The PDK used here is ASAP7 with modified .lib files: the timing, capacitance and power values were changed, while the .lef, .gds and wire RC files are unchanged. All results below are for the modified .lib, and differ from what the original PDK gives.

`config.mk`:
```
export PLATFORM = asap7
export DESIGN_NAME = texture_stream_uploader
export DESIGN_NICKNAME = d
export VERILOG_FILES = /design/src/rtl/texture_stream_uploader.sv
export SDC_FILE = /design/constraint.sdc
export NUM_CORES = 1
export LEC_CHECK = 0
export ABC_AREA = 1
export ABC_CLOCK_PERIOD_IN_PS = 530
export BUFFER_PORTS_ARGS = -buffer_cell BUFx2_ASAP7_75t_R
export CORE_UTILIZATION = 60
export CORNER = TC
export DETAILED_ROUTE_END_ITERATION = 12
export GPL_ROUTABILITY_DRIVEN = 0
export PLACE_DENSITY = 0.9
export SETUP_SLACK_MARGIN = 10.0
export SLEW_MARGIN = 20
export SYNTH_ARGS = -nofsm -noshare
export SYNTH_HDL_FRONTEND = slang
export SYNTH_SLANG_ARGS = --single-unit
export TC_NLDM_LIB_FILES = /design/modified/asap7sc7p5t_AO_RVT_TT_nldm_211120.lib /design/modified/asap7sc7p5t_INVBUF_RVT_TT_nldm_220122.lib /design/modified/asap7sc7p5t_OA_RVT_TT_nldm_211120.lib /design/modified/asap7sc7p5t_SIMPLE_RVT_TT_nldm_211120.lib /design/modified/asap7sc7p5t_SEQ_RVT_TT_nldm_220123.lib
```
`constraint.sdc`:
```
# times in ps, capacitances in fF
create_clock -name aclk -period 530 [get_ports aclk]
set_clock_uncertainty 10 [all_clocks]
set_input_delay 26.5 -clock aclk [delete_from_list [all_inputs] [get_ports aclk]]
set_output_delay 26.5 -clock aclk [all_outputs]
set_load 0.5 [all_outputs]
```
`src/rtl/texture_stream_uploader.sv`:
```
`default_nettype none
// ============================================================================
// Module   : texture_stream_uploader
// Purpose  : Reads a 2^w x 2^h texture out of a texel memory in linear order
//            and emits it as an AXI4-Stream of packed pixels (PPB texels per
//            beat, texel k of a beat at tdata[k*PIXEL_WIDTH +: PIXEL_WIDTH]).
// Options  : TEXTURE_UPLOADER_BYTE_SWAP_EN - reverse the bytes of every texel
//            before packing (PIXEL_WIDTH must be a multiple of 8).
// Revision : 1.0 - initial release
// ============================================================================
module texture_stream_uploader #(
    parameter int STREAM_WIDTH   = 32,
    parameter int PIXEL_WIDTH    = 16,
    parameter int TEX_ADDR_WIDTH = 16
) (
    input  logic                      aclk,
    input  logic                      reset,
    input  logic                      start,
    input  logic [3:0]                texSizeLog2Width,
    input  logic [3:0]                texSizeLog2Height,
    output logic                      busy,
    output logic                      done,
    output logic                      sizeError,
    output logic                      texelReadEn,
    output logic [TEX_ADDR_WIDTH-1:0] texelReadAddr,
    input  logic [PIXEL_WIDTH-1:0]    texelReadData,
    output logic                      m_axis_tvalid,
    input  logic                      m_axis_tready,
    output logic                      m_axis_tlast,
    output logic [STREAM_WIDTH-1:0]   m_axis_tdata
);

    localparam int PPB    = STREAM_WIDTH / PIXEL_WIDTH;
    localparam int SLOT_W = (PPB > 1) ? $clog2(PPB) : 1;
    // One extra bit so a full 2^TEX_ADDR_WIDTH texture count does not wrap.
    localparam int CNT_W  = TEX_ADDR_WIDTH + 1;

    localparam logic [SLOT_W-1:0] c_LAST_SLOT = SLOT_W'(PPB - 1);

    localparam logic [1:0] c_ST_IDLE  = 2'd0;
    localparam logic [1:0] c_ST_RUN   = 2'd1;
    localparam logic [1:0] c_ST_FLUSH = 2'd2;

    // ------------------------------------------------------------------
    // Registers
    // ------------------------------------------------------------------
    logic [1:0]              state_q,    state_d;
    logic [CNT_W-1:0]        n_q,        n_d;        // texels in this upload
    logic [CNT_W-1:0]        rd_cnt_q,   rd_cnt_d;   // reads issued
    logic [CNT_W-1:0]        pl_cnt_q,   pl_cnt_d;   // texels placed into a beat
    logic [SLOT_W-1:0]       slot_q,     slot_d;     // next pack slot
    logic [STREAM_WIDTH-1:0] pack_q,     pack_d;     // partially built beat
    logic                    flush_q,    flush_d;    // partial last beat waiting
    logic                    hold_v_q,   hold_v_d;   // stalled return parked
    logic [PIXEL_WIDTH-1:0]  hold_q,     hold_d;
    logic                    ret_v_q,    ret_v_d;    // read data arrives this cycle
    logic                    tvalid_q,   tvalid_d;
    logic [STREAM_WIDTH-1:0] tdata_q,    tdata_d;
    logic                    tlast_q,    tlast_d;
    logic                    done_q,     done_d;
    logic                    size_err_q, size_err_d;

    // ------------------------------------------------------------------
    // Combinational helpers
    // ------------------------------------------------------------------
    logic [4:0]              w_size_sum;
    logic                    w_size_bad;
    logic                    w_start_ok;
    logic                    w_out_free;
    logic                    w_last_hs;
    logic                    w_rd_last;
    logic                    w_src_valid;
    logic [PIXEL_WIDTH-1:0]  w_src_raw;
    logic [PIXEL_WIDTH-1:0]  w_src_px;
    logic                    w_src_last;
    logic                    w_slot_full;
    logic                    w_place;
    logic [STREAM_WIDTH-1:0] w_merged;

    function automatic logic [PIXEL_WIDTH-1:0] f_texel(input logic [PIXEL_WIDTH-1:0] v);
        logic [PIXEL_WIDTH-1:0] r;
`ifdef TEXTURE_UPLOADER_BYTE_SWAP_EN
        for (int b = 0; b < PIXEL_WIDTH / 8; b++) begin
            r[b*8 +: 8] = v[PIXEL_WIDTH-8-b*8 +: 8];
        end
`else
        r = v;
`endif
        return r;
    endfunction

    assign w_size_sum  = {1'b0, texSizeLog2Width} + {1'b0, texSizeLog2Height};
    assign w_size_bad  = (int'(w_size_sum) > TEX_ADDR_WIDTH);
    assign w_start_ok  = (state_q == c_ST_IDLE) && start && !w_size_bad;
    // The output register can take a new beat if empty or draining now.
    assign w_out_free  = !tvalid_q || m_axis_tready;
    assign w_last_hs   = tvalid_q && m_axis_tready && tlast_q;
    assign w_rd_last   = (rd_cnt_q == n_q - CNT_W'(1));

    // The parked texel is always older than anything in flight, so it wins.
    // A return and a parked texel never coexist: reads are only issued while
    // the output can take a beat, and parking only happens when it cannot.
    assign w_src_valid = hold_v_q || ret_v_q;
    assign w_src_raw   = hold_v_q ? hold_q : texelReadData;
    assign w_src_px    = f_texel(w_src_raw);
    assign w_src_last  = (pl_cnt_q == n_q - CNT_W'(1));
    assign w_slot_full = (slot_q == c_LAST_SLOT);
    assign w_place     = w_src_valid && (!w_slot_full || w_out_free);

    // Pack the incoming texel into its slot on top of the beat in progress.
    always_comb begin
        w_merged = pack_q;
        for (int k = 0; k < PPB; k++) begin
            if (slot_q == SLOT_W'(k)) begin
                w_merged[k*PIXEL_WIDTH +: PIXEL_WIDTH] = w_src_px;
            end
        end
    end

    // ------------------------------------------------------------------
    // Control FSM
    // ------------------------------------------------------------------
    // State register.
    always_ff @(posedge aclk) begin
        if (reset) begin
            state_q <= c_ST_IDLE;
        end else begin
            state_q <= state_d;
        end
    end

    // Next-state: RUN until the last read issues, FLUSH until the last beat is taken.
    always_comb begin
        state_d = state_q;
        case (state_q)
            c_ST_IDLE:  if (w_start_ok) state_d = c_ST_RUN;
            c_ST_RUN:   if (texelReadEn && w_rd_last) state_d = c_ST_FLUSH;
            c_ST_FLUSH: if (w_last_hs) state_d = c_ST_IDLE;
            default:    state_d = c_ST_IDLE;
        endcase
    end

    // FSM outputs: reads issue one per cycle while the output path has room.
    always_comb begin
        busy          = (state_q != c_ST_IDLE);
        texelReadEn   = (state_q == c_ST_RUN) && w_out_free;
        texelReadAddr = rd_cnt_q[TEX_ADDR_WIDTH-1:0];
    end

    // ------------------------------------------------------------------
    // Datapath
    // ------------------------------------------------------------------
    // Next values for counters, pack/hold registers and the output stage.
    always_comb begin
        n_d        = n_q;
        rd_cnt_d   = rd_cnt_q;
        pl_cnt_d   = pl_cnt_q;
        slot_d     = slot_q;
        pack_d     = pack_q;
        flush_d    = flush_q;
        hold_v_d   = 1'b0;
        hold_d     = hold_q;
        ret_v_d    = texelReadEn;
        tvalid_d   = tvalid_q && !m_axis_tready;
        tdata_d    = tdata_q;
        tlast_d    = tlast_q;
        done_d     = w_last_hs;
        size_err_d = (state_q == c_ST_IDLE) && start && w_size_bad;

        if (texelReadEn) begin
            rd_cnt_d = rd_cnt_q + CNT_W'(1);
        end

        if (w_src_valid && !w_place) begin
            hold_v_d = 1'b1;
            hold_d   = w_src_raw;
        end

        if (w_place) begin
            pl_cnt_d = pl_cnt_q + CNT_W'(1);
            if (w_slot_full) begin
                // Full beat goes straight to the output stage.
                slot_d   = '0;
                pack_d   = '0;
                tvalid_d = 1'b1;
                tdata_d  = w_merged;
                tlast_d  = w_src_last;
            end else begin
                slot_d = slot_q + SLOT_W'(1);
                pack_d = w_merged;
                // A short final beat is pushed out on the following cycle.
                if (w_src_last) begin
                    flush_d = 1'b1;
                end
            end
        end

        if (flush_q && w_out_free) begin
            flush_d  = 1'b0;
            pack_d   = '0;
            slot_d   = '0;
            tvalid_d = 1'b1;
            tdata_d  = pack_q;
            tlast_d  = 1'b1;
        end

        if (w_last_hs) begin
            rd_cnt_d = '0;
        end

        if (w_start_ok) begin
            n_d      = CNT_W'(1) << w_size_sum;
            rd_cnt_d = '0;
            pl_cnt_d = '0;
            slot_d   = '0;
            pack_d   = '0;
            flush_d  = 1'b0;
        end
    end

    // Datapath registers; reset discards any partial beat and in-flight data.
    always_ff @(posedge aclk) begin
        if (reset) begin
            n_q        <= '0;
            rd_cnt_q   <= '0;
            pl_cnt_q   <= '0;
            slot_q     <= '0;
            pack_q     <= '0;
            flush_q    <= 1'b0;
            hold_v_q   <= 1'b0;
            hold_q     <= '0;
            ret_v_q    <= 1'b0;
            tvalid_q   <= 1'b0;
            tdata_q    <= '0;
            tlast_q    <= 1'b0;
            done_q     <= 1'b0;
            size_err_q <= 1'b0;
        end else begin
            n_q        <= n_d;
            rd_cnt_q   <= rd_cnt_d;
            pl_cnt_q   <= pl_cnt_d;
            slot_q     <= slot_d;
            pack_q     <= pack_d;
            flush_q    <= flush_d;
            hold_v_q   <= hold_v_d;
            hold_q     <= hold_d;
            ret_v_q    <= ret_v_d;
            tvalid_q   <= tvalid_d;
            tdata_q    <= tdata_d;
            tlast_q    <= tlast_d;
            done_q     <= done_d;
            size_err_q <= size_err_d;
        end
    end

    assign m_axis_tvalid = tvalid_q;
    assign m_axis_tdata  = tdata_q;
    assign m_axis_tlast  = tlast_q;
    assign done          = done_q;
    assign sizeError     = size_err_q;

endmodule
`default_nettype wire

```
`asap7_excerpts/config.mk`:
```
# From asap7/config.mk (excerpt)
# A value set with ?= is a default, which the design's own settings replace.
export DONT_USE_CELLS          = *x1p*_ASAP7* *xp*_ASAP7*
export DONT_USE_CELLS          += SDF* ICG*
export IO_PLACER_H             ?= M4
export IO_PLACER_V             ?= M5
export PLACE_DENSITY ?= 0.60
export MIN_ROUTING_LAYER       ?= M2
export MIN_CLK_ROUTING_LAYER   ?= M4
export MAX_ROUTING_LAYER       ?= M7
```
`asap7_excerpts/tech.lef`:
```
# From asap7/lef/asap7_tech_1x_201209.lef (excerpt)
LAYER M2
  TYPE ROUTING ;
  DIRECTION HORIZONTAL ;
  WIDTH 0.018 ;
  PITCH 0.045 0.036 ;
END M2
LAYER M3
  TYPE ROUTING ;
  DIRECTION VERTICAL ;
  PITCH 0.036 ;
  WIDTH 0.018 ;
END M3
LAYER M4
  TYPE ROUTING ;
  DIRECTION HORIZONTAL ;
  PITCH 0.048 ;
  WIDTH 0.024 ;
END M4
LAYER M5
  TYPE ROUTING ;
  DIRECTION VERTICAL ;
  PITCH 0.048 ;
  WIDTH 0.024 ;
END M5
LAYER M6
  TYPE ROUTING ;
  DIRECTION HORIZONTAL ;
  PITCH 0.064 ;
  WIDTH 0.032 ;
END M6
LAYER M7
  TYPE ROUTING ;
  DIRECTION VERTICAL ;
  PITCH 0.064 ;
  WIDTH 0.032 ;
  TYPE ROUTING ;
  DIRECTION VERTICAL ;
END M7
# From asap7/lef/asap7sc7p5t_28_R_1x_220121a.lef (excerpt)
SITE asap7sc7p5t
  CLASS CORE ;
  SIZE 0.054 BY 0.270 ;
END asap7sc7p5t
```
`asap7_excerpts/setRC.tcl`:
```
# From asap7/setRC.tcl (excerpt)
# Resistance in kohm and capacitance in fF, per um of wire. Final timing uses extracted values instead.
set_layer_rc -layer M2 -resistance 4.62311E-02 -capacitance 1.84542E-01
set_layer_rc -layer M3 -resistance 3.63251E-02 -capacitance 1.53955E-01
set_layer_rc -layer M4 -resistance 2.03083E-02 -capacitance 1.89434E-01
set_layer_rc -layer M5 -resistance 1.93005E-02 -capacitance 1.71593E-01
set_layer_rc -layer M6 -resistance 1.18619E-02 -capacitance 1.76146E-01
set_layer_rc -layer M7 -resistance 1.25311E-02 -capacitance 1.47030E-01
set_wire_rc -signal -resistance 3.23151E-02 -capacitance 1.73323E-01
set_wire_rc -clock -resistance 5.13971E-02 -capacitance 1.44549E-01
```
`asap7_excerpts/modified/cells.lib`:
```
/* modified .lib: these are not the original PDK's values */
/* Excerpt of the modified library that the flow read. Cells: for some kinds of gate, the type with
   the most instances after synthesis of the first run. Some cells of the worst setup path after
   synthesis of the first run are included. Delay tables are given for some arcs of that path, cut
   to the rows and columns near its slews and loads. Where several tables fit an arc's edges, the
   slowest sets its delay; tables that set no delay on this path are left out. The other tables are
   samples, cut to their first index points. All files have the units and conditions of the first.
   Everything else is left out. */
/* /design/modified/asap7sc7p5t_AO_RVT_TT_nldm_211120.lib (modified) */
library (asap7sc7p5t_AO_RVT_TT_nldm_211120) {
  delay_model : table_lookup;
  capacitive_load_unit (1,ff);
  leakage_power_unit : "1pW";
  time_unit : "1ps";
  voltage_unit : "1V";
  nom_voltage : 0.7;
  lu_table_template (delay_template_7x7_x1) {
    variable_1 : input_net_transition;
    variable_2 : total_output_net_capacitance;
  }
  cell (AOI21x1_ASAP7_75t_R) {
    area : 0.11664;
    leakage_power () {
      value : 196.786;
    }
    pin (Y) {
      direction : output;
      function : "(!A1 * !B) + (!A2 * !B)";
      timing () {
        related_pin : "A1";
        timing_sense : negative_unate;
        timing_type : combinational;
        cell_rise (delay_template_7x7_x1) {
          index_1 ("5, 10, 20");
          index_2 ("0.36, 0.72");
          values ( \
            "8.96415, 10.6406", \
            "10.3324, 11.9929", \
            "12.374, 14.373" \
          );
        }
      }
    }
    pin (A1) {
      direction : input;
      capacitance : 1.47965;
    }
    pin (A2) {
      direction : input;
      capacitance : 1.28117;
    }
    pin (B) {
      direction : input;
      capacitance : 1.50871;
    }
  }
}
/* /design/modified/asap7sc7p5t_INVBUF_RVT_TT_nldm_220122.lib (modified) */
library (asap7sc7p5t_INVBUF_RVT_TT_nldm_211120) {
  lu_table_template (delay_template_7x7_x1) {
    variable_1 : input_net_transition;
    variable_2 : total_output_net_capacitance;
  }
  power_lut_template (power_template_7x7_x1) {
    variable_1 : input_transition_time;
    variable_2 : total_output_net_capacitance;
  }
  cell (BUFx2_ASAP7_75t_R) {
    area : 0.0729;
    leakage_power () {
      value : 143.247;
    }
    pin (Y) {
      direction : output;
      function : "A";
    }
    pin (A) {
      direction : input;
      capacitance : 0.491537;
    }
  }
  cell (BUFx3_ASAP7_75t_R) {
    area : 0.08748;
    pin (Y) {
      direction : output;
      function : "A";
      timing () {
        related_pin : "A";
        timing_sense : positive_unate;
        timing_type : combinational;
        cell_rise (delay_template_7x7_x1) {
          index_1 ("10, 20, 40");
          index_2 ("5.76, 11.52");
          values ( \
            "32.9733, 43.9332", \
            "37.4758, 48.3181", \
            "44.938, 55.9169" \
          );
        }
      }
    }
    pin (A) {
      direction : input;
      capacitance : 0.579223;
    }
  }
  cell (INVx1_ASAP7_75t_R) {
    area : 0.04374;
    leakage_power () {
      value : 98.7365;
    }
    pin (Y) {
      direction : output;
      function : "!A";
      timing () {
        related_pin : "A";
        timing_sense : negative_unate;
        timing_type : combinational;
        cell_fall (delay_template_7x7_x1) {
          index_1 ("80, 160, 320");
          index_2 ("0.72, 1.44, 2.88, 5.76");
          values ( \
            "15.7953, 21.5833, 30.2089, 42.8997", \
            "20.4918, 28.4274, 40.3726, 57.9928", \
            "26.0327, 36.854, 53.3124, 77.6488" \
          );
        }
      }
      internal_power () {
        related_pin : "A";
        rise_power (power_template_7x7_x1) {
          index_1 ("5, 10");
          index_2 ("0.72, 1.44");
          values ( \
            "0.164128, 0.168422", \
            "0.15692, 0.160971" \
          );
        }
      }
    }
    pin (A) {
      direction : input;
      capacitance : 0.632327;
    }
  }
}
/* /design/modified/asap7sc7p5t_OA_RVT_TT_nldm_211120.lib (modified) */
library (asap7sc7p5t_OA_RVT_TT_nldm_211120) {
  lu_table_template (delay_template_7x7_x1) {
    variable_1 : input_net_transition;
    variable_2 : total_output_net_capacitance;
  }
  cell (OA211x2_ASAP7_75t_R) {
    area : 0.11664;
    leakage_power () {
      value : 163.199;
    }
    pin (Y) {
      direction : output;
      function : "(A1 * B * C) + (A2 * B * C)";
    }
    pin (A1) {
      direction : input;
      capacitance : 0.492973;
    }
    pin (A2) {
      direction : input;
      capacitance : 0.522077;
    }
    pin (B) {
      direction : input;
      capacitance : 0.39775;
    }
    pin (C) {
      direction : input;
      capacitance : 0.408499;
    }
  }
  cell (OA21x2_ASAP7_75t_R) {
    area : 0.10206;
    pin (Y) {
      direction : output;
      function : "(A1 * B) + (A2 * B)";
      timing () {
        related_pin : "B";
        timing_sense : positive_unate;
        timing_type : combinational;
        when : "(A1 * !A2)";
        cell_rise (delay_template_7x7_x1) {
          index_1 ("5, 10");
          index_2 ("1.44, 2.88");
          values ( \
            "31.5996, 36.9322", \
            "33.2682, 38.5984" \
          );
        }
      }
    }
    pin (A1) {
      direction : input;
      capacitance : 0.560231;
    }
    pin (A2) {
      direction : input;
      capacitance : 0.59074;
    }
    pin (B) {
      direction : input;
      capacitance : 0.578381;
    }
  }
}
/* /design/modified/asap7sc7p5t_SIMPLE_RVT_TT_nldm_211120.lib (modified) */
library (asap7sc7p5t_SIMPLE_RVT_TT_nldm_211120) {
  lu_table_template (delay_template_7x7_x1) {
    variable_1 : input_net_transition;
    variable_2 : total_output_net_capacitance;
  }
  power_lut_template (power_template_7x7_x1) {
    variable_1 : input_transition_time;
    variable_2 : total_output_net_capacitance;
  }
  cell (AND3x1_ASAP7_75t_R) {
    area : 0.08748;
    leakage_power () {
      value : 129.98;
    }
    pin (Y) {
      direction : output;
      function : "(A * B * C)";
      timing () {
        related_pin : "A";
        timing_sense : positive_unate;
        timing_type : combinational;
        cell_rise (delay_template_7x7_x1) {
          index_1 ("20, 40, 80, 160");
          index_2 ("1.44, 2.88");
          values ( \
            "27.1041, 32.9802", \
            "31.6401, 37.5906", \
            "37.6431, 43.6424", \
            "46.2322, 52.3076" \
          );
        }
      }
      internal_power () {
        related_pin : "C";
        rise_power (power_template_7x7_x1) {
          index_1 ("5, 10, 20");
          index_2 ("0.72, 1.44");
          values ( \
            "0.0990343, 0.103354", \
            "0.0957776, 0.0998997", \
            "0.0909765, 0.0947164" \
          );
        }
      }
    }
    pin (A) {
      direction : input;
      capacitance : 0.636935;
    }
    pin (B) {
      direction : input;
      capacitance : 0.597256;
    }
    pin (C) {
      direction : input;
      capacitance : 0.596473;
    }
  }
  cell (FAx1_ASAP7_75t_R) {
    area : 0.20412;
    leakage_power () {
      value : 233.408;
    }
    pin (CON) {
      direction : output;
      function : "(!A * !B) + (!A * !CI) + (!B * !CI)";
      timing () {
        related_pin : "CI";
        timing_sense : negative_unate;
        timing_type : combinational;
        when : "(A * !B)";
        cell_fall (delay_template_7x7_x1) {
          index_1 ("20, 40");
          index_2 ("0.72, 1.44");
          values ( \
            "26.0617, 32.0148", \
            "33.7294, 40.9569" \
          );
        }
      }
    }
    pin (SN) {
      direction : output;
      function : "(A * B * !CI) + (A * !B * CI) + (!A * B * CI) + (!A * !B * !CI)";
    }
    pin (A) {
      direction : input;
      capacitance : 1.79042;
    }
    pin (B) {
      direction : input;
      capacitance : 1.95678;
    }
    pin (CI) {
      direction : input;
      capacitance : 1.46457;
    }
  }
  cell (NAND2x1_ASAP7_75t_R) {
    area : 0.08748;
    leakage_power () {
      value : 138.678;
    }
    pin (Y) {
      direction : output;
      function : "(!A) + (!B)";
      timing () {
        related_pin : "A";
        timing_sense : negative_unate;
        timing_type : combinational;
        cell_rise (delay_template_7x7_x1) {
          index_1 ("5, 10");
          index_2 ("1.44, 2.88");
          values ( \
            "15.3425, 21.9912", \
            "17.4271, 24.0536" \
          );
        }
      }
    }
    pin (A) {
      direction : input;
      capacitance : 1.26743;
    }
    pin (B) {
      direction : input;
      capacitance : 1.26762;
    }
  }
  cell (NOR2x1_ASAP7_75t_R) {
    area : 0.08748;
    leakage_power () {
      value : 127.197;
    }
    pin (Y) {
      direction : output;
      function : "(!A * !B)";
      timing () {
        related_pin : "B";
        timing_sense : negative_unate;
        timing_type : combinational;
        cell_rise (delay_template_7x7_x1) {
          index_1 ("5, 10, 20, 40");
          index_2 ("2.88, 5.76");
          values ( \
            "17.0364, 28.3257", \
            "18.5561, 29.9039", \
            "21.8392, 33.2257", \
            "28.1392, 39.8418" \
          );
        }
      }
    }
    pin (A) {
      direction : input;
      capacitance : 1.16158;
    }
    pin (B) {
      direction : input;
      capacitance : 1.17993;
    }
  }
  cell (OR3x1_ASAP7_75t_R) {
    area : 0.08748;
    leakage_power () {
      value : 186.706;
    }
    pin (Y) {
      direction : output;
      function : "(A) + (B) + (C)";
      timing () {
        related_pin : "A";
        timing_sense : positive_unate;
        timing_type : combinational;
        cell_rise (delay_template_7x7_x1) {
          index_1 ("5, 10, 20");
          index_2 ("0.72, 1.44, 2.88");
          values ( \
            "14.236, 17.5105, 23.7333", \
            "16.029, 19.2973, 25.53", \
            "19.1053, 22.3815, 28.621" \
          );
        }
      }
    }
    pin (A) {
      direction : input;
      capacitance : 0.609254;
    }
    pin (B) {
      direction : input;
      capacitance : 0.569654;
    }
    pin (C) {
      direction : input;
      capacitance : 0.569948;
    }
  }
  cell (XOR2x2_ASAP7_75t_R) {
    area : 0.16038;
    leakage_power () {
      value : 256.046;
    }
    pin (Y) {
      direction : output;
      function : "(A * !B) + (!A * B)";
      timing () {
        related_pin : "A";
        timing_sense : positive_unate;
        timing_type : combinational;
        when : "!B";
        cell_rise (delay_template_7x7_x1) {
          index_1 ("5, 10, 20");
          index_2 ("1.44, 2.88");
          values ( \
            "23.7412, 27.7677", \
            "24.9845, 29.0082", \
            "27.2898, 31.2947" \
          );
        }
      }
    }
    pin (A) {
      direction : input;
      capacitance : 1.16946;
    }
    pin (B) {
      direction : input;
      capacitance : 1.23448;
    }
  }
}
/* /design/modified/asap7sc7p5t_SEQ_RVT_TT_nldm_220123.lib (modified) */
library (asap7sc7p5t_SEQ_RVT_TT_nldm_220123) {
  lu_table_template (delay_template_7x7) {
    variable_1 : input_net_transition;
    variable_2 : total_output_net_capacitance;
  }
  power_lut_template (passive_power_template_7x1) {
    variable_1 : input_transition_time;
  }
  cell (DFFHQNx1_ASAP7_75t_R) {
    area : 0.2916;
    leakage_power () {
      value : 273.387;
    }
    pin (QN) {
      direction : output;
      function : "IQN";
      timing () {
        related_pin : "CLK";
        timing_sense : non_unate;
        timing_type : rising_edge;
        cell_rise (delay_template_7x7) {
          index_1 ("5, 10");
          index_2 ("0.72, 1.44, 2.88");
          values ( \
            "67.5153, 74.5322, 85.9607", \
            "70.0003, 77.0252, 88.456" \
          );
        }
      }
    }
    pin (CLK) {
      direction : input;
      capacitance : 0.436757;
      internal_power () {
        when : "(!D * !QN)";
        fall_power (passive_power_template_7x1) {
          index_1 ("5, 10");
          values ( \
            "0.866494, 0.861312" \
          );
        }
      }
    }
    pin (D) {
      direction : input;
      capacitance : 0.514116;
    }
    ff (IQN,IQNN) {
      clocked_on : "CLK";
      next_state : "!D";
    }
  }
}
```
Results with the modified .lib:
# Word-level counts from Yosys, hierarchy flattened
# Cells that the tools add are included.
[word_totals] ff_bits=141 inputBits=28 output_inout_bits=54 word_cells=78
[op_classes] n_addsub=5 n_lt_le_gt_ge=1 eq_ne=7 shifts=1 n_mux=19 bitwise_logic=1 reduce_logical=29
[ops] cell="2-to-1 mux 32 bit" n=4
[ops] cell="2-to-1 mux 16 bit" n=3
[ops] cell="adder 17 x 1 -> 17 bit, second input constant" n=2
[ops] cell="equality test 17 bit" n=2
[ops] cell="left shift 1 x 5 -> 17 bit, first input constant" n=1
[ops] cell="subtractor 17 x 1 -> 17 bit, second input constant" n=1
[ops] cell="logical AND 1 bit" n=11
[ops] cell="2-to-1 mux 1 bit" n=8
[ops] cell="2-to-1 mux 2 bit" n=3
[ops] cell="!= test 2 bit, second input constant" n=3
[ops] cell="case mux 2 bit (3 select lines)" n=1
[ops] cell="AND reduction 3 bit" n=2
[ops] cell="nonzero test 2 bit" n=3
[ops] cell="OR reduction 3 bit" n=2
[ops] cell="adder 4 x 4 -> 5 bit" n=1
[ops] cell="> comparator 5 bit, second input constant" n=1
[ops] cell="logical NOT 1 bit" n=5
[ops] cell="logical OR 1 bit" n=3
[ops] cell="equality test 2 x 1 -> 1 bit, second input constant" n=1
[ops] cell="equality test 2 bit, second input constant" n=1
[ops] cell="logical NOT 2 bit" n=1
[ops] cell="AND reduction 2 bit" n=1
[ops] cell="OR reduction 2 bit" n=1
[ops] cell="adder 1 bit, second input constant" n=1
[ops] cell="inverter 1 bit" n=1

# Longest topological paths before layout
# Gate-level depths: netlist of the first run.
[logic_depth] ltp_word=7 ltp_mapped=13

# Worst setup path after synthesis of the first run
# OpenSTA, ideal clock, no wires.
[synth_timing] path_kind="input to register" from="input port texSizeLog2Width[0]" to="register rd_cnt_q[3]" arrival_ps=436.2 t_required_ps=490.5 setup_slack_ps=54.2 cell_stages=12 n_path_buf=1 cell_sequence="NAND2x1 > FAx1 > INVx1 > FAx1 > INVx1 > AND3x1 > AND3x1 > NOR2x1 > AND3x1 > BUFx3 > AND2x2 > OA21x2"
[synth_between] elab_chain_cells=5
[synth_lines] element="from (decl)" line="19" rtl="input logic [3:0] texSizeLog2Width,"
[synth_lines] element="adder 4 x 4 -> 5 bit" line="92" rtl="assign w_size_sum = {1'b0, texSizeLog2Width} + {1'b0, texSizeLog2Height};"
[synth_lines] element="> comparator 5 bit" line="93" rtl="assign w_size_bad = (int'(w_size_sum) > TEX_ADDR_WIDTH);"
[synth_lines] element="logical NOT 1 bit" line="94" rtl="assign w_start_ok = (state_q == c_ST_IDLE) && start && !w_size_bad;"
[synth_lines] element="logical AND 1 bit" line="94"
[synth_lines] element="OR reduction 3 bit (no line)"
[synth_lines] element="to (signal assigned)" line="240" rtl="rd_cnt_q <= rd_cnt_d;"
[synth_lines] element="to (decl)" line="49" rtl="logic [CNT_W-1:0] rd_cnt_q, rd_cnt_d;"
# No other way between the ends.
# A chain may end at the register's enable or synchronous reset.

# Worst setup path after layout of the first run
[layout_timing] from="input port texSizeLog2Width[0]" to="register n_q[13]"
[layout_between] elab_chain_cells=4 elab_cells_between_ends=5 cone_classes="add/sub: 1; order compare: 1; shift: 1; reduce/logical: 2"
[layout_lines] element="adder 4 x 4 -> 5 bit *" line="92"
[layout_lines] element="> comparator 5 bit" line="93"
[layout_lines] element="logical NOT 1 bit" line="94"
[layout_lines] element="logical AND 1 bit" line="94"
[layout_lines] element="to (signal assigned)" line="239" rtl="n_q <= n_d;"
[layout_lines] element="to (decl)" line="48" rtl="logic [CNT_W-1:0] n_q, n_d;"
# Mark *: on every way between the ends. The rest lies on a longest branch, timed or not.

# Cells and area after synthesis of the first run, for the excerpt's cell types
[synth_cell_usage] lib_cell="INVx1" n=182 area_um2=7.961
[synth_cell_usage] lib_cell="DFFHQNx1" n=141 area_um2=41.116
[synth_cell_usage] lib_cell="AND3x1" n=89 area_um2=7.786
[synth_cell_usage] lib_cell="NOR2x1" n=69 area_um2=6.036
[synth_cell_usage] lib_cell="BUFx2" n=54 area_um2=3.937
[synth_cell_usage] lib_cell="OA211x2" n=35 area_um2=4.082
[synth_cell_usage] lib_cell="AOI21x1" n=34 area_um2=3.966
[synth_cell_usage] lib_cell="NAND2x1" n=34 area_um2=2.974
[synth_cell_usage] lib_cell="XOR2x2" n=31 area_um2=4.972
[synth_cell_usage] lib_cell="OA21x2" n=31 area_um2=3.164
[synth_cell_usage] lib_cell="OR3x1" n=4 area_um2=0.350
[synth_cell_usage] lib_cell="FAx1" n=3 area_um2=0.612
[synth_cell_usage] lib_cell="BUFx3" n=3 area_um2=0.262
[synth_cell_usage] lib_cell="other types (23)" n=183 area_um2=22.162
[synth_cell_usage] lib_cell="all cells" n=893 area_um2=109.379

# Worst setup path after synthesis of the first run, arc by arc
# OpenSTA, ideal clock, no wires.
[synth_path_start] path_kind="input to register" input_arrival_ps=26.5
[synth_arcs] lib_cell="NAND2x1" pins="A -> Y" edges="fall -> rise" in_slew_ps=0.0 fanout=1 load_cap_fF=1.46 cell_delay_ps=13.4
[synth_arcs] lib_cell="FAx1" pins="CI -> CON" edges="rise -> fall" in_slew_ps=22.3 fanout=1 load_cap_fF=0.63 cell_delay_ps=26.2
[synth_arcs] lib_cell="INVx1" pins="A -> Y" edges="fall -> rise" in_slew_ps=32.5 fanout=1 load_cap_fF=1.46 cell_delay_ps=17.1
[synth_arcs] lib_cell="FAx1" pins="CI -> SN" edges="rise -> rise" in_slew_ps=19.6 fanout=5 load_cap_fF=3.02 cell_delay_ps=109.9
[synth_arcs] lib_cell="INVx1" pins="A -> Y" edges="rise -> fall" in_slew_ps=128.0 fanout=4 load_cap_fF=2.33 cell_delay_ps=32.2
[synth_arcs] lib_cell="AND3x1" pins="C -> Y" edges="fall -> fall" in_slew_ps=37.8 fanout=4 load_cap_fF=3.10 cell_delay_ps=30.9
[synth_arcs] lib_cell="AND3x1" pins="A -> Y" edges="fall -> fall" in_slew_ps=21.8 fanout=2 load_cap_fF=1.67 cell_delay_ps=20.8
[synth_arcs] lib_cell="NOR2x1" pins="B -> Y" edges="fall -> rise" in_slew_ps=13.4 fanout=9 load_cap_fF=5.42 cell_delay_ps=29.7
[synth_arcs] lib_cell="AND3x1" pins="A -> Y" edges="rise -> rise" in_slew_ps=51.2 fanout=4 load_cap_fF=2.37 cell_delay_ps=37.2
[synth_arcs] lib_cell="BUFx3" pins="A -> Y" edges="rise -> rise" in_slew_ps=24.9 fanout=10 load_cap_fF=6.42 cell_delay_ps=40.6
[synth_arcs] lib_cell="AND2x2" pins="B -> Y" edges="rise -> rise" in_slew_ps=32.1 fanout=1 load_cap_fF=0.58 cell_delay_ps=22.8
[synth_arcs] lib_cell="OA21x2" pins="B -> Y" edges="rise -> rise" in_slew_ps=8.0 fanout=1 load_cap_fF=0.51 cell_delay_ps=29.2
[synth_path_end] arrival_ps=436.2 t_required_ps=490.5 setup_slack_ps=54.2

Results with the modified .lib:
==> results.toml, run 1 <==
[run_status]
status = "finished, final reports clean"

[setup_path]
crit_chain = "BUFx2 > BUFx2 > NAND2x1 > FAx1 > INVx1 > FAx1 > BUFx2 > INVx1 > AND3x1 > AND3x1 > NOR2x1 > INVx1 > AND4x1 > BUFx2 > AO32x1 > BUFx2"
critPathCaptureType = "flip-flop"
crit_required_ps = 614
critical_path_peak_fanout = 8
start_kind = "primary input"
critical-path-max-stage-delay_ps = 70
setup.worst_path.class = "in2reg"
cp_slowest_cell = "FAx1"
crit_top_cell = "BUFx2"
crit_arrival_ps = 532

[timing]
rsz0062_at_grt = "false"
slew_headroom_pct = 36.7
tns_ps = 0
report.final.hold_viol_count = 0
slew_viol_final = 0
setup_slack_ps = 81.7
max_freq_mhz = 2230
period_minus_slack_ps = 448
min_period_over_period_pct = 84.6
max_slew.worst_pin.slew_ps = 202
setup_viol = 0

[layout]
multi_input_area_um2 = 55.6
fin_area_um2 = 125
diodes = 0
synthToLayoutAreaGrowth_pct = 14.6
stdcell_count = 1127
drive_gt1_share_pct = 33.8
post-route-util_pct = 70.5
fillers = 825
nNetsFinal = 1048
regArea_um2 = 41.1

[clocking]
cts_tree = "done"
cts-resized-gates = 0
clock_latency_ps = 123
clk_pin_slew_ps = 24
numCtsBuffers = 17
root_buffer = "BUFx4"
clock_sinks = 141
cts_max_level = 4
max-clock-path-buffers = 2

[yosys]
yosys-top-cells-count = "INVx1 (182), DFFHQNx1 (141), AND3x1 (89)"
synth_area_um2 = 109
synth_cell_type_count = 36
synth_top_area_cell = "DFFHQNx1"
yosysMostFrequentCell = "INVx1"
yosysWarnings = 1
yosys_most_used_dff = "DFFHQNx1"
synth_fp_nets = 924
postSynthCellCount = 893
synth_top_area_share_pct = 37.6
syn_avg_cell_area_um2 = 0.122
async_flop_share_pct = 0
ys_seq_elements = 141
synthTopCellsByArea = "DFFHQNx1 (38%), INVx1 (7.3%), AND3x1 (7.1%), NOR2x1 (5.5%), XOR2x2 (4.5%)"
seq_area_frac_synth_pct = 37.6

[placement]
place_hpwl_mm = 1.48
dpl_cell_area_um2 = 115
port_buffers = 81
post-place-ws_ps = 17.7
dp_cells = 1027

[global_routing]
grt_pass1_wl_mm = 3.35
grt.overflow.total = 0
grt_usage_pct = 10.5
grt_max_degree = 37
grt_pass1_vias = 7242

[detailed_routing]
dr_wl_m4_um = 198
initialDrtViolationCount = 330
top_layer_used = "M5"
drc_errors = 0
wl_m3_mm = 1.09
m2Wirelength_um = 685
antenna_left = 0
detail_route.wl_per_cell_um = 1.82
dr.pass1.iters = 4
vias_per_cell = 7.04
wirelength_mm = 2.05
via_count = 7931

[floorplan]
die-area_um2 = 240
core_um2 = 178
start_util_pct = 61.5
die_height_um = 15.5
io_pins = 82
fp.dieW_um = 15.5
core.rowCount = 49

[power_and_ir_drop]
comb_power_share_pct = 11.7
pwr-share-seq_pct = 54.0
p_sw_uw = 179
power_frac_clock_pct = 34.4
p_per_area_nw_per_um2 = 7160
intPower_uw = 718
p_leak_uw = 0.155
p_sw_share_pct = 20.0
ir_worst_vdd_v = 0.00263

[hold_path]
worstHoldPathType = "in2reg"

[job]
maxCapViolations = 0
==> worst paths after layout <==
path                          startpoint                 endpoint  slack [ps]  cells after the start
setup / recovery     texSizeLog2Width[0]     n_q[13]$_SDFFE_PP0P_          82                     16
hold / removal      texSizeLog2Height[2]      n_q[7]$_SDFFE_PP0P_           7                      6
setup reg to reg     n_q[0]$_SDFFE_PP0P_  state_q[1]$_SDFFE_PP0P_          98                     10
hold reg to reg   hold_q[6]$_SDFFE_PP0P_   hold_q[6]$_SDFFE_PP0P_          66                      1
==> routing by layer <==
layer  GRT usage [%]  vias up
M7             0.118        -
M6                 0        0
M5              3.58        0
M4              2.35       88
M3              23.0      528
M2              22.0     4135
M1                 -     3180
==> cells in the final DEF, fill, tap and decap left out, types with 3 or more instances in the layout <==
master / Yosys / final
AND2x4: 4 / 4
XOR2x2: 31 / 31
BUFx3: 3 / 12
FAx1: 3 / 3
OR3x1: 4 / 4
XOR2x1: 5 / 5
INVx1: 182 / 182
NAND2x1: 34 / 34
AND4x1: 7 / 7
NOR2x1: 69 / 69
AOI21x1: 34 / 34
AND3x1: 89 / 89
BUFx6f: 2 / 3
INVx4: 0 / 3
INVx2: 2 / 4
DFFHQNx1: 141 / 140
AO32x1: 15 / 15
AND5x1: 5 / 5
AND4x2: 5 / 5
BUFx2: 54 / 151
BUFx10: 0 / 16
AND3x2: 3 / 3
AO22x1: 16 / 16
AND2x2: 27 / 27
OAI21x1: 5 / 5
OA21x2: 31 / 31
AO21x1: 34 / 34
OA211x2: 35 / 35
AND3x4: 8 / 8
NOR3x1: 3 / 3
AO221x1: 32 / 32
==> final cells by class <==
class | count | area share (%)
clock buffer | 21 | 3.54
clock inverter | 10 | 0.675
tap | 98 | 2.28
inverter | 184 | 6.44
multi-input combinational | 508 | 44.3
sequential | 141 | 32.8
timing repair buffer | 165 | 9.91
==> per-stage QoR <==
stage	hold slack (ps)	power (µW)
after CTS	7.17	897
after global placement	59.8	599
after floorplan	31.6	587
after detailed placement	59.7	600
final	7.21	897
after global routing	7.23	912
==> power by group through the flow <==
stage	clock network (µW)	registers, µW	logic, µW
floorplan	0	504	82.2
global placement	0	505	94.3
detailed placement	0	505	95.1
CTS	308	484	104
global route	320	484	108
finish	308	484	105
==> critical path: cells and delay by family <==
kind	cells	cell delay (ps)
compound gates	1	33
buf+inv	8	226
simple gates	5	145
fa+ha+maj	2	98
==> flip-flops by register name, indices dropped and copies added, names as in the netlist <==
signal         count
n_q               17
pack_q            32
m_axis_tlast       1
rd_cnt_q          17
m_axis_tdata      32
flush_q            1
hold_q            16
pl_cnt_q          17
m_axis_tvalid      1
state_q            2
done               1
slot_q             1
ret_v_q            1
hold_v_q           1
sizeError          1
==> timing repair <==
item,CTS,global route
endpoints found under the hold margin,77,0
setup buffers,0,0
hold buffers,69,0
==> cells by family after synthesis <==
kind of cell | synth area share, %
AO/OA/AOI/OAI | 21.8
XOR/XNOR | 5.49
adder cells (fa/ha/maj) | 0.560
buffers and inverters | 11.6
flip-flops | 37.6
AND/OR/NAND/NOR | 22.9
(Power assumes the default switching activity.)
==> inputs of run 2 (changes only) <==
Settings changed: ABC_AREA 1 to 0, ABC_CLOCK_PERIOD_IN_PS 530 to 410, CORE_UTILIZATION 60 to 54, PLACE_DENSITY 0.9 to 0.86.
Clock period 530 ps to 410 ps, I/O delays scaled along.
Results with the modified .lib:
==> results.toml, run 2 <==
[global_routing]
grt.overflow.total = 0
grt_usage_pct = 11.2
grt_pass1_vias = 8024
grt_pass1_wl_mm = 3.84
grt_max_degree = 33

[setup_path]
crit_required_ps = 498
critical_path_peak_fanout = 4
crit_arrival_ps = 536
critPathCaptureType = "flip-flop"
setup.worst_path.class = "reg2reg"
start_kind = "flip-flop"

[yosys]
synthTopCellsByArea = "DFFHQNx1 (38%), OA211x2 (6.2%), BUFx2 (5.6%), NAND2x1 (5.4%), AO21x1 (4.8%)"
synth_fp_nets = 906
synth_top_area_share_pct = 38.1
async_flop_share_pct = 0
ys_seq_elements = 141
synth_cell_type_count = 33
yosysWarnings = 1
synth_area_um2 = 108
syn_avg_cell_area_um2 = 0.123
yosys-top-cells-count = "DFFHQNx1 (141), INVx1 (110), BUFx2 (83)"
seq_area_frac_synth_pct = 38.1
yosysMostFrequentCell = "DFFHQNx1"
synth_top_area_cell = "DFFHQNx1"
postSynthCellCount = 875
yosys_most_used_dff = "DFFHQNx1"

[clocking]
cts_tree = "done"
clock_latency_ps = 121
clk_pin_slew_ps = 22
cts_max_level = 4
max-clock-path-buffers = 2
numCtsBuffers = 17
root_buffer = "BUFx4"
clock_sinks = 141

[timing]
rsz0062_at_grt = "true"
max_freq_mhz = 2230
setup_viol = 9
slew_headroom_pct = 56.5
timing.hold.ws_ps = -1.00
max_slew.worst_pin.slew_ps = 139
report.final.hold_viol_count = 1
min_period_over_period_pct = 109
period_minus_slack_ps = 448
setup_slack_ps = -38.0
slew_viol_final = 0

[power_and_ir_drop]
power_frac_clock_pct = 30.6
ir_worst_vdd_v = 0.00303
p_sw_uw = 268
p_leak_uw = 0.188
intPower_uw = 966
p_sw_share_pct = 21.7
comb_power_share_pct = 17.1
total_power_uw = 1230
pwr-share-seq_pct = 52.4
p_per_area_nw_per_um2 = 9080

[layout]
multi_input_area_um2 = 56.8
nNetsFinal = 1126
regArea_um2 = 41.1
drive_gt1_share_pct = 45.9
mostFrequentLayoutCell = "BUFx2"
final_cell_mix = "BUFx2 (141), DFFHQNx1 (140), BUFx3 (123), INVx1 (107), NAND2x1 (63)"
synthToLayoutAreaGrowth_pct = 25.9
fillers = 795
stdcell_count = 1211
diodes = 0

[floorplan]
io_pins = 82
start_util_pct = 54.5
fp.dieW_um = 16.1
die-area_um2 = 260
die_height_um = 16.1
core.rowCount = 52
core_um2 = 198

[detailed_routing]
initialDrtViolationCount = 196
wirelength_mm = 2.44
drc_errors = 0
detail_route.wl_per_cell_um = 2.02
dr.pass1.iters = 4
vias_per_cell = 7.15
antenna_left = 0
via_count = 8655

[job]
maxCapViolations = 0

[placement]
dp_cells = 1089
port_buffers = 81
place_hpwl_mm = 1.62

[run_status]
violations = "negative hold slack, negative setup slack"
status = "finished, violations left"

[hold_path]
worstHoldPathType = "in2reg"
run 2: worst paths after layout:
check / startpoint / end / slack (ps) / cells past startpoint
setup / recovery: n_q[1]$_SDFFE_PP0P_ / m_axis_tlast$_SDFFE_PP0P_ / -38 / 8
hold / removal: texSizeLog2Width[1] / n_q[4]$_SDFFE_PP0P_ / -1 / 6
setup reg to reg: n_q[1]$_SDFFE_PP0P_ / m_axis_tlast$_SDFFE_PP0P_ / -38 / 8
hold reg to reg: flush_q$_SDFFE_PP0P_ / flush_q$_SDFFE_PP0P_ / 71 / 1
run 2: layout make-up:
| cell class | count | share of cell area, % |
|---|---|---|
| Multi-Input combinational cell | 538 | 41.9 |
| Sequential cell | 141 | 30.3 |
| Clock buffer | 20 | 2.91 |
| Clock inverter | 11 | 0.838 |
| Tap cell | 104 | 2.23 |
| Timing Repair Buffer | 287 | 18.3 |
| Inverter | 110 | 3.58 |
run 2: stage by stage:
stage | setup slack [ps] | setup TNS [ps] | cell area (µm²) | util [%]
5_1_grt | -45.2 | -255 | 136 | 68.6
2_1_floorplan | -93.5 | -4207 | 109 | -
3_5_place_dp | -84.3 | -5456 | 122 | 61.5
4_1_cts | -37.5 | -291 | 133 | 67.5
3_3_place_gp | -70.7 | -4232 | 122 | 61.5
6_report | -38.0 | -171 | 136 | 68.6
run 2: routing by layer:
metal	vias up	GRT usage (%)	share of wire (%)	wire length (µm)
M3	623	24.1	52	1280
M5	0	2.82	2.4	58
M2	4606	24.4	34	839
M6	0	0	0	0
M4	67	2.84	11	266
M7	-	0	0	0
M1	3359	-	-	-
run 2: timing repair:
action,4_1_cts,5_1_grt
endpoints found under the setup margin,56,91
setup buffers,13,15
hold endpoints to repair,68,5
gates cloned,3,2
resized for setup,17,16
pin swaps,21,37
hold buffers,58,4
run 2: cell families (layout without fill, tap and decap cells):
family / after synthesis / after routing / synth area share [%]
fa+ha+maj: 3 / 3 / 0.568
buf+inv: 200 / 428 / 10.6
compound gates: 186 / 186 / 19.0
flops: 141 / 141 / 38.1
xor+xnor: 39 / 39 / 5.80
simple gates: 306 / 310 / 25.9
run 2: power groups by stage:
stage               Clock (µW)  Combinational (µW)  Sequential, µW
global route               389                 217             646
floorplan                    0                 138             673
CTS                        376                 196             646
finish                     377                 211             646
detailed placement           0                 177             672
global placement             0                 175             672
run 2: worst max-delay path: stages, from the launching register on:
cell	delay (ps)
DFFHQNx1	100
BUFx3	47
AND3x1	30
XNOR2x2	40
OR3x1	28
OR5x1	47
OR5x1	49
OR5x1	57
AOI21x1	16
==> inputs of run 3 (changes only) <==
Settings changed: CELL_PAD_IN_SITES_DETAIL_PLACEMENT from default to 1, CELL_PAD_IN_SITES_GLOBAL_PLACEMENT from default to 1, CORE_UTILIZATION 54 to 43, PLACE_DENSITY 0.86 to 0.87.
Results with the modified .lib:
==> results.toml, run 3 (same netlist as run 2, synthesis figures left out) <==
[global_routing]
grt.overflow.total = 0
grt_pass1_vias = 8645
grt_usage_pct = 11.2
grt_pass1_wl_mm = 4.59
grt_max_degree = 42

[power_and_ir_drop]
ir_worst_vdd_v = 0.00382
p_per_area_nw_per_um2 = 9280
total_power_uw = 1300
p_leak_uw = 0.196

[layout]
regArea_um2 = 41.1
drive_gt1_share_pct = 47.6
final_cell_mix = "DFFHQNx1 (139), BUFx2 (138), BUFx3 (118), INVx1 (105), NAND2x1 (62)"
fillers = 1680
synthToLayoutAreaGrowth_pct = 29.9
multi_input_area_um2 = 57.3
diodes = 0
mostFrequentLayoutCell = "DFFHQNx1"
nNetsFinal = 1132
fin_area_um2 = 140

[hold_path]
worstHoldPathType = "in2reg"
min_from = "texSizeLog2Width[1]"
min_path_cells = 6
worstHoldEndpoint = "n_q[9]$_SDFFE_PP0P_"

[timing]
slew_viol_final = 0
rsz0062_at_grt = "true"
max_slew.worst_pin.slew_ps = 135
max_freq_mhz = 2160
report.final.hold_viol_count = 0
setup_slack_ps = -52.4
slew_headroom_pct = 57.7
setup_viol = 30
period_minus_slack_ps = 462
min_period_over_period_pct = 113

[setup_path]
critPathCaptureType = "flip-flop"
cp_top_family = "simple AND/OR/NAND/NOR gates"
start_kind = "flip-flop"
critical-path-max-stage-delay_ps = 102
crit_arrival_ps = 551
regToRegSetupSlack_ps = -52
crit_required_ps = 499
crit_top_cell = "OR5x1"
reg2reg_from = "n_q[1]$_SDFFE_PP0P_"
setup.worst_path.class = "reg2reg"
crit_buf_inv = 1
cp_slowest_cell = "DFFHQNx1"
r2r.worst_path.cells = 8
r2r-end = "m_axis_tlast$_SDFFE_PP0P_"
critical_path_peak_fanout = 4
crit_chain = "BUFx3 > AND3x1 > XNOR2x2 > OR3x1 > OR5x1 > OR5x1 > OR5x1 > AOI21x1"

[detailed_routing]
antenna_left = 0
dr.pass1.iters = 6
via_count = 9273
m2Wirelength_mm = 1.10
initialDrtViolationCount = 254
wl_m3_mm = 1.89
wirelength_mm = 3.39
vias_per_cell = 7.54
detail_route.wl_per_cell_um = 2.76
dr_wl_m4_um = 304
drc_errors = 0

[placement]
port_buffers = 81
dpl_cell_area_um2 = 122
place_hpwl_mm = 1.85
post-place-ws_ps = -87.7

[job]
maxCapViolations = 0

[clocking]
max-clock-path-buffers = 2
clk_pin_slew_ps = 24
numCtsBuffers = 17
cts_max_level = 4
clock_sinks = 141
cts_tree = "done"
root_buffer = "BUFx4"
clock_latency_ps = 124

[floorplan]
core.rowCount = 58
io_pins = 82
core_um2 = 247
die_height_um = 17.8
fp.dieW_um = 17.8
die-area_um2 = 318
start_util_pct = 43.7

[run_status]
status = "finished, violations left"
violations = "negative setup slack"
[run 3: cell types whose count changed in the layout (fill, tap and decap cells not counted), moves of 3 or more]
cell,delta
BUFx2,-3
BUFx3,-5
BUFx6f,+10
CKINVDCx6p67,+5
INVx3,-4
INVx6,+3
NOR2x1,-11
NOR2x2,+11
[run 3: layer usage]
metal | track usage (%) | part of all wire [%]
M7 | 0 | 0
M6 | 0 | 0
M5 | 2.29 | 2.8
M4 | 2.64 | 9.0
M3 | 25.6 | 56
M2 | 23.3 | 32
[run 3: how the worst max path moves through the flow]
stage | end | slack [ps] | start | cells past startpoint
global route | m_axis_tlast$_SDFFE_PP0P_ | -61 | n_q[1]$_SDFFE_PP0P_ | 8
finish | m_axis_tlast$_SDFFE_PP0P_ | -52 | n_q[1]$_SDFFE_PP0P_ | 8
global placement | n_q[8]$_SDFFE_PP0P_ | -68 | texSizeLog2Height[0] | 13
CTS | flush_q$_SDFFE_PP0P_ | -43 | n_q[1]$_SDFFE_PP0P_ | 8
detailed placement | n_q[10]$_SDFFE_PP0P_ | -88 | texSizeLog2Height[0] | 13
floorplan | pack_q[21]$_SDFFE_PP0P_ | -93 | texSizeLog2Width[0] | 13
[run 3: worst register-to-register path, delay by kind of cell (launching register included)]
family	cells	stage delay, ps
and+or+nand+nor	5	220
DFF	1	102
buffers and inverters	1	49
xor gates and xnor gates	1	40
AOI/OAI and AO/OA	1	20
[run 3: stage by stage]
step	utilization (%)	hold WS, ps	cells	setup TNS (ps)
6_report	56.7	5.49	1230	-419
2_1_floorplan	-	30.6	875	-4207
3_5_place_dp	49.5	60.0	1100	-5795
5_1_grt	56.7	3.88	1230	-636
4_1_cts	54.8	0.643	1205	-434
3_3_place_gp	49.5	59.6	1100	-4518
[run 3: area by class of cell]
type                            instances  share of cell area (%)
Tap cell                              116                    2.41
Inverter                              110                    3.49
Clock buffer                           18                    2.72
Multi-Input combinational cell        536                    40.9
Sequential cell                       141                    29.4
Clock inverter                         14                    2.38
Timing Repair Buffer                  295                    18.8
[run 3: what timing repair did]
item                                   CTS  global route
setup buffers                           15            20
pin swaps                               24            36
endpoints found under the hold margin   75             7
gates cloned                             0             9
setup endpoints to repair               74           109
hold buffers                            58             1
resized for setup                       12            52
[run 3: where the power goes]
part           internal, µW  switching [µW]
sequential              640            6.68
combinational           114             107
clock                   227             206
